$ cat config.mk
export PLATFORM = ihp-sg13g2
export DESIGN_NAME = uart_receiver_fsm
export DESIGN_NICKNAME = d
export VERILOG_FILES = /design/src/rtl/uart_receiver_fsm.sv
export SDC_FILE = /design/constraint.sdc
export NUM_CORES = 1
export LEC_CHECK = 0
export BUFFER_PORTS_ARGS = -buffer_cell sg13g2_buf_2
export CAP_MARGIN = 20
export CORE_UTILIZATION = 52
export DETAILED_ROUTE_END_ITERATION = 12
export PLACE_DENSITY = 0.76
export SYNTH_ARGS = -nofsm -noshare
export SYNTH_HDL_FRONTEND = slang
export SYNTH_SLANG_ARGS = --single-unit
$ cat constraint.sdc
create_clock -name clk -period 1.2 [get_ports clk]
set_input_delay 0.3 -clock clk [delete_from_list [all_inputs] [get_ports clk]]
set_output_delay 0.3 -clock clk [all_outputs]
set_load 0.005 [all_outputs]
$ cat src/rtl/uart_receiver_fsm.sv
// UART receiver: 2-flop input synchronizer plus an oversampling frame FSM
// that recovers start, 8 data bits (LSB first), parity and stop bits.
module uart_receiver_fsm #(
    parameter int OVS   = 16,
    parameter int CNT_W = 4
) (
    input  logic       clk,
    input  logic       rst_n,
    input  logic       ena,
    input  logic       baud_tick,
    input  logic       PbitEna,
    input  logic       Rxin,
    output logic [7:0] data_out,
    output logic       data_valid,
    output logic       parity_err,
    output logic       frame_err,
    output logic       Rxo
);

    typedef enum logic [2:0] {
        IDLE   = 3'd0,
        START  = 3'd1,
        DATA   = 3'd2,
        PARITY = 3'd3,
        STOP   = 3'd4,
        BREAK  = 3'd5
    } state_t;

    localparam logic [CNT_W-1:0] MID  = CNT_W'(OVS/2 - 1);
    localparam logic [CNT_W-1:0] LAST = CNT_W'(OVS - 1);

    state_t             state;
    logic               rx_m;
    logic               rx_s;
    logic [CNT_W-1:0]   tick_cnt;
    logic [2:0]         bit_cnt;
    logic [7:0]         shreg;
    logic               pbit_err;

    always_ff @(posedge clk or negedge rst_n) begin
        if (!rst_n) begin
            rx_m <= 1'b1;
            rx_s <= 1'b1;
        end else begin
            rx_m <= Rxin;
            rx_s <= rx_m;
        end
    end

    always_ff @(posedge clk or negedge rst_n) begin
        if (!rst_n) begin
            state      <= IDLE;
            tick_cnt   <= '0;
            bit_cnt    <= '0;
            shreg      <= '0;
            pbit_err   <= 1'b0;
            data_out   <= 8'h00;
            data_valid <= 1'b0;
            parity_err <= 1'b0;
            frame_err  <= 1'b0;
            Rxo        <= 1'b0;
        end else begin
            data_valid <= 1'b0;
            frame_err  <= 1'b0;
            Rxo        <= 1'b0;
            if (!ena) begin
                state    <= IDLE;
                tick_cnt <= '0;
                bit_cnt  <= '0;
            end else begin
                case (state)
                    IDLE: begin
                        if (!rx_s) begin
                            state    <= START;
                            tick_cnt <= '0;
                        end
                    end
                    // half-bit wait so later samples land on bit midpoints
                    START: begin
                        if (baud_tick) begin
                            if (tick_cnt == MID) begin
                                tick_cnt <= '0;
                                bit_cnt  <= '0;
                                state    <= rx_s ? IDLE : DATA;
                            end else begin
                                tick_cnt <= tick_cnt + 1'b1;
                            end
                        end
                    end
                    DATA: begin
                        if (baud_tick) begin
                            if (tick_cnt == LAST) begin
                                tick_cnt       <= '0;
                                shreg[bit_cnt] <= rx_s;
                                if (bit_cnt == 3'd7) begin
                                    state <= PARITY;
                                end else begin
                                    bit_cnt <= bit_cnt + 1'b1;
                                end
                            end else begin
                                tick_cnt <= tick_cnt + 1'b1;
                            end
                        end
                    end
                    PARITY: begin
                        if (baud_tick) begin
                            if (tick_cnt == LAST) begin
                                tick_cnt <= '0;
                                pbit_err <= rx_s != (PbitEna ? ^shreg : 1'b1);
                                state    <= STOP;
                            end else begin
                                tick_cnt <= tick_cnt + 1'b1;
                            end
                        end
                    end
                    STOP: begin
                        if (baud_tick) begin
                            if (tick_cnt == LAST) begin
                                tick_cnt <= '0;
                                if (rx_s) begin
                                    data_out   <= shreg;
                                    parity_err <= pbit_err;
                                    data_valid <= 1'b1;
                                    state      <= IDLE;
                                end else begin
                                    frame_err <= 1'b1;
                                    Rxo       <= 1'b1;
                                    state     <= BREAK;
                                end
                            end else begin
                                tick_cnt <= tick_cnt + 1'b1;
                            end
                        end
                    end
                    // held-low line must return high before a new start is accepted
                    BREAK: begin
                        if (baud_tick && rx_s) begin
                            state <= IDLE;
                        end
                    end
                    default: state <= IDLE;
                endcase
            end
        end
    end

endmodule
# ---- Yosys cells after proc, flatten, opt, wreduce, memory -nomap -nowiden
# Cells that the tools add are included.
dict set report word_totals {
  regBits 32
  in_bits 6
  output_inout_bits 12
  wordCells 93
}
dict set report op_classes {
  n_addsub 2
  order_cmp 2
  eq_ne 24
  n_mux 43
  n_reduce_logical 11
}
# cell n
set ops {}
lappend ops {{3-bit 2-to-1 mux} 19}
lappend ops {{3-bit inequality test (second input constant)} 12}
lappend ops {{4-bit 2-to-1 mux} 6}
lappend ops {{3-bit case mux with 6 select lines} 1}
lappend ops {{1-bit 2-to-1 mux} 12}
lappend ops {{4-bit case mux with 3 select lines} 1}
lappend ops {{4-bit AND reduction} 3}
lappend ops {{11-bit AND reduction} 1}
lappend ops {{3-bit == test (second input constant)} 3}
lappend ops {{8-bit bitwise mux} 1}
lappend ops {{8-bit XOR reduction} 1}
lappend ops {{3-bit by 2-bit == test with 1-bit output (second input constant)} 2}
lappend ops {{3-bit case mux with 2 select lines} 1}
lappend ops {{6-bit AND reduction} 1}
lappend ops {{5-bit AND reduction} 1}
lappend ops {{4-bit by 1-bit adder with 4-bit output (second input constant)} 1}
lappend ops {{4-bit by 3-bit == test with 1-bit output (second input constant)} 1}
lappend ops {{4-bit == test (second input constant)} 1}
lappend ops {{3-bit by 4-bit less-than comparator with 1-bit output (second input constant)} 1}
lappend ops {{4-bit by 2-bit inequality test with 1-bit output (second input constant)} 1}
lappend ops {{3-bit by 1-bit adder with 3-bit output (second input constant)} 1}
lappend ops {{1-bit demux with 3-bit select} 1}
lappend ops {{3-bit by 1-bit == test with 1-bit output (second input constant)} 1}
lappend ops {{3-bit by 1-bit greater-or-equal comparator with 1-bit output (second input constant)} 1}
lappend ops {{7 further kinds} 8}

# ---- Longest topological paths before layout
# Gate-level depths: netlist of the first run.
dict set report logic_depth {
  word_depth 6
  mapped_depth 7
}

# ---- Worst setup path before layout of the first run
# OpenSTA, ideal clock, no wires.
dict set report synth_path {
  path_kind {register -> register}
  startpoint {register tick_cnt[0]}
  endpoint {register shreg[0]}
  setup_ns 0.122
  arrival_time_ns 1.034
  required_ns 1.078
  setup_slack_ns 0.044
  stages_incl_launch_ff 8
  path_buffers 1
  synth_period_minus_slack_ns 1.156
  path_cell_list {dfrbpq_1 -> buf_8 -> and4_1 -> nand3_1 -> nand2b_1 -> nand2b_2 -> nor3_2 -> mux2_1}
}
dict set report synth_between {
  elab_chain_cells 2
}
# element line_no
set synth_rtl {}
lappend synth_rtl {{from (decl)} 35} ;# logic [CNT_W-1:0] tick_cnt;
lappend synth_rtl {{from (signal assigned)} 86} ;# tick_cnt <= tick_cnt + 1'b1;
lappend synth_rtl {{from (signal assigned)} 101} ;# tick_cnt <= tick_cnt + 1'b1;
lappend synth_rtl {{from (signal assigned)} 112} ;# tick_cnt <= tick_cnt + 1'b1;
lappend synth_rtl {{4-bit == test} 92} ;# if (tick_cnt == LAST) begin
lappend synth_rtl {{4-bit AND reduction (no line)} --}
lappend synth_rtl {{to (signal, indexed assignment)} 94} ;# shreg[bit_cnt] <= rx_s;
lappend synth_rtl {{to (decl)} 37} ;# logic [7:0] shreg;
# Every way passes these cells.
# A chain may end at the register's enable or synchronous reset.

# ---- Worst setup path in the final report of the first run
dict set report layout_path {
  startpoint {register tick_cnt[1]}
  endpoint {register state[0]}
}
dict set report layout_between {
  elab_chain_cells 3
  elab_cells_between_ends 7
  cone_classes {6 x eq/ne; 1 x reduce/logical}
}
# element line_no
set layout_rtl {}
lappend layout_rtl {{4-bit == test / 4-bit by 3-bit == test with 1-bit output (equally long branches)} --}
lappend layout_rtl {{3-bit inequality test (no line)} --}
lappend layout_rtl {{11-bit AND reduction (no line) *} --}
lappend layout_rtl {{to (signal assigned)} 84} ;# state <= rx_s ? IDLE : DATA;
lappend layout_rtl {{to (decl)} 32} ;# state_t state;
# Mark *: on every way between the ends. The rest lies on a longest branch, timed or not.

==> metrics.cfg, run 1 <==
[synth]
synthTopCellsByCount = dfrbpq_1 (32), mux2_1 (20), nor2_1 (19)
synth-simple-area-share = 0.1854
postSynthCellCount = 164
avgSynthCellArea_um2 = 18.20
synth_largest_area_cell = dfrbpq_1
synth.distinct_cells = 26
synth_nets = 170
synth_compound_area_frac = 0.08754
netlist_area_um2 = 2985
synth_xor_area_frac = 0.03891
synth_comb_area_leader = simple AND/OR/NAND/NOR gates
synth_flop_cell = dfrbpq_1
ys_seq_elements = 32
synth_top_area_share = 0.5252
yosys.cell_count.top_type = dfrbpq_1
yosys_warnings = 1
ys_seq_area_frac = 0.5252
synth_area_leaders = dfrbpq_1 (53%), mux2_1 (12%), o21ai_1 (5.5%), nor2_1 (4.6%), xnor2_1 (3.9%)
muxShareOfSynthArea = 0.1216

[sta]
timing_hold_violations_final = 0
drv_fanout = 0
skew_ns = 0.003717
worst-slew-pin-transition_ns = 0.2567
finalSetupTns_ns = -0.001205
fin_crit_ns = 1.201
timing.fmax_mhz = 832.5
whs_ns = 0.1886
layout_setup_ws_ns = -0.001205
fin_crit_sh = 1.001
finalSetupViolCount = 1
rsz0062_at_grt = true
max_slew_margin = 0.8976
drv_slew = 0

[power_and_ir_drop]
finalPower_mw = 2.666
power_frac_seq = 0.592
clockPowerShare = 0.191
irDropWorstVdd_v = 0.01612
intPower_mw = 2.064
switching_share = 0.2257
power.density_nw_per_um2 = 751.7
power_frac_comb = 0.216
leakage_nw = 134.9
p_sw_uw = 602.0

[place]
dp_cells = 203
gp_congestion = 0.4665
placed_area_um2 = 3315
place_hpwl_mm = 3.825
place_ws_ns = -0.03903
io_buffers = 17

[cts]
postCtsHoldBufs = 0
cts_tree = built
cts_buffer_depth = 2
clockRootBuffer = buf_4
clock-sinks = 32
htreeDepth = 3
numCtsBuffers = 9
cts.clk_slew.worst_paths_ns = 0.04
clkLatencyLatePin_ns = 0.22

[critical_path]
start_kind = flop
crit_path_max_fanout = 6
crit_path_end_kind = flop
path_class = flop to flop
required_ns = 1.30
arrival_ns = 1.30

[routing]
viasPerCell = 6.224
drtIter0Drc = 103
ant_nets = 0
drt_wl_total_mm = 5.078
dr.pass1.iters = 4
wl_per_cell_um = 23.19
via_count = 1363
drc = 0

[cells_and_area]
n_fill_cell = 275
fin_nets = 227
stdcell_count = 219
drive_gt1_frac = 0.2146
design_area_um2 = 3547
area_delta_synth_final_pct = 18.84
multi_input_area_um2 = 1328
seqCellArea_um2 = 1571
post-route-util = 0.6554
diodes = 0

[job]
maxCapViolations = 0

[global_route]
grt_pass1_wl_mm = 8.085
antenna_found_initial = 0
grt_max_degree = 9
overflow = 0
grt_pass1_vias = 1326
grtUsageTotal = 0.06022

[die]
start_util = 0.5515
pin_count = 18
coreArea_um2 = 5412
die_area_um2 = 12270
n_tap_cell = 0
die_w_um = 110.8
die_y_um = 110.8
row_count = 19

[hold_path]
worst_hold_path_type = input pin to flop

[run_status]
violations = setup timing
status = complete, but fails checks

## area by class of cell
class | instances | area share
clock buffers | 9 | 0.03683
flip-flops and latches | 32 | 0.4430
multi-input cells | 117 | 0.3744
inverters | 7 | 0.01228
repair buffers | 54 | 0.1335
## what timing repair did
item / 4_1_cts / 5_1_grt
setup endpoints to repair: 7 / 21
pin swaps: 1 / 11
setup buffers: 0 / 7
gates resized for setup: 2 / 11
## power groups by stage
stage | logic [mW] | clock network, mW | registers [mW]
2_1_floorplan | 0.396 | 0 | 1.56
3_3_place_gp | 0.452 | 0 | 1.58
3_5_place_dp | 0.484 | 0 | 1.59
4_1_cts | 0.497 | 0.526 | 1.57
5_1_grt | 0.616 | 0.573 | 1.59
6_report | 0.577 | 0.510 | 1.58
## per-layer routing
metal | vias up | track usage | wire (um)
Metal5 | - | 0 | 0
Metal4 | 0 | 0 | 301
Metal3 | 63 | 0.08011 | 1946
Metal2 | 600 | 0.1731 | 2831
Metal1 | 700 | - | -
## worst paths after layout
| path | from | end | slack, ns | depth (start not counted) |
|---|---|---|---|---|
| max | tick_cnt[1] | state[0] | -0.001 | 6 |
| min | Rxin | rx_m | 0.19 | 2 |
| max reg2reg | tick_cnt[1] | state[0] | -0.001 | 6 |
| min reg2reg | rx_m | rx_s | 0.20 | 0 |
| max in group asynchronous | rst_n | shreg[0] | 0.58 | 2 |
| min in group asynchronous | rst_n | tick_cnt[0] | 0.34 | 1 |
## registers in the layout, indices dropped and copies added, names as in the netlist
signal,flops
pbit_err,1
Rxo,1
parity_err,1
bit_cnt,3
tick_cnt,4
rx_s,1
state,3
rx_m,1
data_out,8
shreg,8
data_valid,1
## layout by cell type (no fill, tap or decap)
| master | instances |
|---|---|
| dfrbpq_1 | 30 |
| buf_1 | 28 |
| buf_2 | 23 |
| mux2_1 | 20 |
| nor2_1 | 18 |
| o21ai_1 | 18 |
| buf_4 | 10 |
| nand2_1 | 9 |
| xnor2_1 | 8 |
| inv_1 | 6 |
| nand3_1 | 6 |
| or2_1 | 5 |
| a21oi_1 | 5 |
| nor2b_1 | 3 |
| a221oi_1 | 3 |
| nand2b_1 | 3 |
| nor3_1 | 3 |
| nand2b_2 | 3 |
| nand3b_1 | 2 |
| nand4_1 | 2 |
| nor3_2 | 2 |
| buf_8 | 2 |
| dfrbpq_2 | 2 |
| inv_4 | 1 |
| and4_1 | 1 |
| nor4_2 | 1 |
| nor2b_2 | 1 |
| a21oi_2 | 1 |
| nor2_2 | 1 |
| and2_1 | 1 |
| and3_1 | 1 |
## cell families after synthesis
kind of cell	count (synthesis)
buffers and inverters	15
AO/OA/AOI/OAI	27
flip-flops	32
multiplexers	20
XOR/XNOR	8
AND/OR/NAND/NOR	62
## critical path: stages, from the launching register on
cell	delay, ns
dfrbpq_1	0.18
buf_2	0.11
nand4_1	0.19
a221oi_1	0.19
o21ai_1	0.11
a21oi_2	0.12
mux2_1	0.19
Power figures use the tool's default switching activity.
==> run 2: changes to the inputs <==
--- a/config.mk
+++ b/config.mk
@@ -8,8 +8,9 @@
 export BUFFER_PORTS_ARGS = -buffer_cell sg13g2_buf_2
 export CAP_MARGIN = 20
 export CORE_UTILIZATION = 52
+export CTS_CLUSTER_DIAMETER = 100
 export DETAILED_ROUTE_END_ITERATION = 12
-export PLACE_DENSITY = 0.76
+export PLACE_DENSITY_LB_ADDON = 0.1
 export SYNTH_ARGS = -nofsm -noshare
 export SYNTH_HDL_FRONTEND = slang
 export SYNTH_SLANG_ARGS = --single-unit
==> run 2 against run 1 <==
- the flow now finishes without violations
- highest routed layer unchanged
- largest power group unchanged
- sequential share of layout area fell by 0.41 points
- clock power fell by 0.8%
- core utilization rose by 1.1 points
- maximum frequency increased by 0.91%
- critical path type unchanged
- worst hold slack lost 0.0064 ns
- sequential cell count did not move
==> metrics.cfg, run 2 (same netlist as run 1, synthesis figures left out) <==
[hold_path]
hold_start = Rxin
worst_hold_path_type = input pin to flop
holdPathStages = 2
min_delay_worst_endpoint = rx_m

[critical_path]
path_class = flop to flop
rr_endpoint = data_out[0]
crit_path_end_kind = flop
arrival_ns = 1.29
slowest_delay_ns = 0.19
crit_chain = and4_1, nand3_1, buf_2, nor4_2, buf_2, buf_8, mux2_1
worst_path_most_repeated_cell = buf_2
crit_path_max_fanout = 8
reg2reg_slack_ns = 0.01
cp_slowest_cell = dfrbpq_2
regToRegStartpoint = tick_cnt[2]
rr_worst_depth = 7
start_kind = flop
required_ns = 1.30

[place]
placed_area_um2 = 3320
place_hpwl_mm = 3.783
gp_congestion = 0.4632
io_buffers = 17

[power_and_ir_drop]
switching_share = 0.2182
power_frac_comb = 0.217
p_sw_uw = 582.4
intPower_mw = 2.087
power_frac_seq = 0.593
power.density_nw_per_um2 = 740.4
clockPowerShare = 0.190
irDropWorstVdd_v = 0.007459
leakage_nw = 133.2

[sta]
fin_crit_sh = 0.9920
timing.fmax_mhz = 840.1
finalSetupViolCount = 0
max_slew_margin = 0.9082
skew_ns = 0.004854
whs_ns = 0.1822
timing_hold_violations_final = 0
drv_fanout = 0
drv_slew = 0
fin_crit_ns = 1.190
rsz0062_at_grt = true
worst-slew-pin-transition_ns = 0.2303
finalSetupTns_ns = 0

[routing]
via_count = 1349
viasPerCell = 5.996
drc = 0
drt_wl_total_mm = 5.033
wl_metal3_mm = 2.123
drtIter0Drc = 80
ant_nets = 0
metal4_length_um = 125
dr.pass1.iters = 4
wl_per_cell_um = 22.37
metal2_length_mm = 2.784

[cells_and_area]
seqCellArea_um2 = 1582
n_fill_cell = 260
drive_gt1_frac = 0.2444
multi_input_area_um2 = 1339
fin_nets = 233
final_common_cell = buf_1
layout_common_cells = buf_1 (35), dfrbpq_1 (24), buf_2 (23)
top_regs = data_out: 8 flops, shreg: 8 flops, tick_cnt: 4 flops
area_delta_synth_final_pct = 20.79
diodes = 0
design_area_um2 = 3605

[cts]
cts_tree = built
htreeDepth = 3
numCtsBuffers = 9
clkLatencyLatePin_ns = 0.22
clock-sinks = 32
clockRootBuffer = buf_4
cts_buffer_depth = 2
cts.clk_slew.worst_paths_ns = 0.04

[die]
start_util = 0.5515
die_y_um = 110.8
coreArea_um2 = 5412
pin_count = 18
row_count = 19
n_tap_cell = 0
die_area_um2 = 12270
die_w_um = 110.8

[global_route]
grtUsageTotal = 0.06072
use_metal2 = 0.1618
use_metal4 = 0.002748
overflow = 0
busiest_layer = Metal2
antenna_found_initial = 0
metal3_usage = 0.08832
grt_pass1_vias = 1362
grt_pass1_wl_mm = 8.157
grt_max_degree = 9

[job]
maxCapViolations = 0

[run_status]
status = completed

==> run 2: changes by cell type in the layout (fill, tap and decap cells not counted), sizes merged <==
| cell | change |
|---|---|
| buf | +6 |
==> run 2: worst max-delay path by stage <==
| stage | start | endpoint | depth (start not counted) | slack (ns) |
|---|---|---|---|---|
| 2_1_floorplan | tick_cnt[0] | shreg[0] | 7 | 0.04 |
| 3_3_place_gp | baud_tick | data_out[0] | 6 | -0.004 |
| 3_5_place_dp | baud_tick | shreg[0] | 6 | -0.01 |
| 4_1_cts | tick_cnt[2] | data_out[0] | 6 | 0.008 |
| 5_1_grt | tick_cnt[3] | data_out[0] | 7 | -0.04 |
| 6_report | tick_cnt[2] | data_out[0] | 7 | 0.01 |
==> run 2: layer usage <==
layer / vias to the layer above / share of wire
Metal1: 717 / -
Metal2: 609 / 0.55
Metal3: 23 / 0.42
Metal4: 0 / 0.025
Metal5: - / 0
==> run 2: final cells by class <==
type,instances,area share
clock buffers,9,0.03624
inverters,7,0.01208
multi-input cells,117,0.3714
flip-flops and latches,32,0.4389
repair buffers,60,0.1414
==> run 2: critical path: cells and delay by family, from the launching register on <==
| kind | cells | cell delay, ns |
|---|---|---|
| and+or+nand+nor | 3 | 0.40 |
| buffers and inverters | 3 | 0.32 |
| DFF | 1 | 0.19 |
| muxes | 1 | 0.16 |
==> run 2: power groups by stage <==
stage | clock network [mW] | registers (mW) | logic, mW
finish | 0.506 | 1.58 | 0.579
global route | 0.571 | 1.59 | 0.634
CTS | 0.522 | 1.57 | 0.489
detailed placement | 0 | 1.58 | 0.482
global placement | 0 | 1.58 | 0.474
floorplan | 0 | 1.56 | 0.396
==> run 2: what timing repair did <==
| action | CTS | global route |
|---|---|---|
| hold endpoints to repair | 0 | 0 |
| setup buffers | 0 | 9 |
| pin swaps | 2 | 10 |
| resized for setup | 1 | 23 |
| hold buffers | 0 | 0 |
| endpoints found under the setup margin | 3 | 21 |
==> run 2: through the flow <==
| stage | power (mW) | setup WS (ns) | std cells | utilization |
|---|---|---|---|---|
| 2_1_floorplan | 1.952 | 0.04402 | 164 | - |
| 3_3_place_gp | 2.054 | -0.004483 | 207 | 0.6135 |
| 5_1_grt | 2.794 | -0.04167 | 225 | 0.6661 |
| 4_1_cts | 2.576 | 0.008052 | 216 | 0.6383 |
| 3_5_place_dp | 2.063 | -0.01232 | 207 | 0.6135 |
| 6_report | 2.669 | 0.009651 | 225 | 0.6661 |
==> run 3: changes to the inputs <==
--- a/config.mk
+++ b/config.mk
@@ -7,6 +7,7 @@
 export LEC_CHECK = 0
 export BUFFER_PORTS_ARGS = -buffer_cell sg13g2_buf_2
 export CAP_MARGIN = 20
+export CORE_ASPECT_RATIO = 1.25
 export CORE_UTILIZATION = 52
 export CTS_CLUSTER_DIAMETER = 100
 export DETAILED_ROUTE_END_ITERATION = 12
==> run 3 against run 2 <==
- clock power is essentially flat
- critical endpoint is now state[2]
- sequential power about the same
- non-clock buffer count increased by 1
- maximum frequency increased by 3.3%
- highest routed layer unchanged
- global-route usage fell by 0.14 points
==> metrics.cfg, run 3 (same netlist as run 1, synthesis figures left out) <==
[hold_path]
min_delay_worst_endpoint = rx_m
hold_start = Rxin
worst_hold_path_type = input pin to flop
holdPathStages = 2

[cts]
clkLatencyLatePin_ns = 0.22
clockRootBuffer = buf_4
cts.clk_slew.worst_paths_ns = 0.04
cts_tree = built
numCtsBuffers = 9
clock-sinks = 32
postCtsHoldBufs = 0
cts_buffer_depth = 2
htreeDepth = 3

[cells_and_area]
layout_common_cells = buf_1 (36), dfrbpq_1 (28), mux2_1 (20), buf_2 (20)
drive_gt1_frac = 0.2212
diodes = 0
fin_nets = 234
area_delta_synth_final_pct = 21.70
top_regs = data_out: 8 flops, shreg: 8 flops, tick_cnt: 4 flops
design_area_um2 = 3632
final_common_cell = buf_1
n_fill_cell = 285

[routing]
viasPerCell = 5.916
dr.pass1.iters = 4
wl_per_cell_um = 21.42
drt_wl_total_mm = 4.841
metal2_length_mm = 2.790
wl_metal3_mm = 1.952
drtIter0Drc = 82
drc = 0
via_count = 1337
metal4_length_um = 98
ant_nets = 0

[critical_path]
start_kind = flop
path_class = flop to flop
regToRegStartpoint = state[2]
slowest_delay_ns = 0.22
required_ns = 1.29
arrival_ns = 1.25
reg2reg_slack_ns = 0.05
rr_endpoint = state[2]
crit_chain = inv_2, o21ai_1, a221oi_1, o21ai_1, buf_1, mux2_1, a21oi_1
worst_path_most_repeated_cell = o21ai_1
crit_path_end_kind = flop
crit_path_max_fanout = 8
critPathTopFamily = compound AO/OA/AOI/OAI gates
crit_buf_inv = 2
rr_worst_depth = 7
cp_slowest_cell = dfrbpq_2

[power_and_ir_drop]
power.density_nw_per_um2 = 731.5
finalPower_mw = 2.657
leakage_nw = 141.8
irDropWorstVdd_v = 0.006692

[global_route]
use_metal2 = 0.1682
use_metal4 = 0
overflow = 0
grt_pass1_vias = 1313
grt_pass1_wl_mm = 7.768
busiest_layer = Metal2
grt_max_degree = 9
grtUsageTotal = 0.05933
antenna_found_initial = 0
metal3_usage = 0.08233

[die]
die_area_um2 = 12300
n_tap_cell = 0
die_y_um = 119.7
die_w_um = 102.8
coreArea_um2 = 5588
start_util = 0.5341
row_count = 22
pin_count = 18

[place]
placed_area_um2 = 3317
io_buffers = 17
place_hpwl_mm = 3.679
gp_congestion = 0.4878

[sta]
fin_crit_sh = 0.9606
worst-slew-pin-transition_ns = 0.2010
fin_crit_ns = 1.153
timing_hold_violations_final = 0
drv_fanout = 0
finalSetupViolCount = 0
rsz0062_at_grt = true
max_slew_margin = 0.9198
drv_slew = 0
whs_ns = 0.1840
timing.fmax_mhz = 867.5
skew_ns = 0.005454

[job]
maxCapViolations = 0

[run_status]
status = completed

run 3: changes by cell type in the layout (fill, tap and decap cells not counted), sizes merged:
cell	change
buf	+1
run 3: final cells by class:
type / count / area [um^2] / area share
Clock buffer: 9 / 130.6 / 0.03596
Sequential cell: 32 / 1575 / 0.4336
Inverter: 7 / 39.92 / 0.01099
Timing Repair Buffer: 61 / 551.6 / 0.1518
Multi-Input combinational cell: 117 / 1335 / 0.3676
run 3: power breakdown:
part	total (mW)	switching, mW	internal [mW]
Clock	0.507	0.234	0.273
Combinational	0.581	0.305	0.276
Sequential	1.57	0.0407	1.53
Total	2.66	0.580	2.08
run 3: worst max path at each step:
stage	startpoint	to	slack, ns	cells after the start
after floorplan	tick_cnt[0]	shreg[0]	0.04	7
after global placement	baud_tick	parity_err	0.003	6
after detailed placement	baud_tick	data_out[6]	-0.04	6
after CTS	tick_cnt[3]	state[0]	0.002	6
after global routing	tick_cnt[0]	state[1]	-0.05	8
final	state[2]	state[2]	0.05	7
run 3: what timing repair did:
| action | 4_1_cts | 5_1_grt |
|---|---|---|
| setup endpoints to repair | 1 | 23 |
| gates resized for setup | 0 | 20 |
| pin swaps | 1 | 12 |
| cloned | 0 | 0 |
| setup buffers | 0 | 11 |
run 3: through the flow:
| stage | instances | worst slack, ns | TNS (ns) | utilization |
|---|---|---|---|---|
| after floorplan | 164 | 0.04402 | 0 | - |
| after global placement | 206 | 0.002997 | 0 | 0.5935 |
| after detailed placement | 206 | -0.03924 | -0.1665 | 0.5935 |
| after CTS | 215 | 0.001643 | 0 | 0.6169 |
| after global routing | 226 | -0.04662 | -0.1801 | 0.6500 |
| final | 226 | 0.04731 | 0 | 0.6500 |
run 3: routing by layer:
metal,part of all wire,vias to the layer above
Metal5,0,-
Metal4,0.020,0
Metal3,0.40,23
Metal2,0.58,599
Metal1,-,715
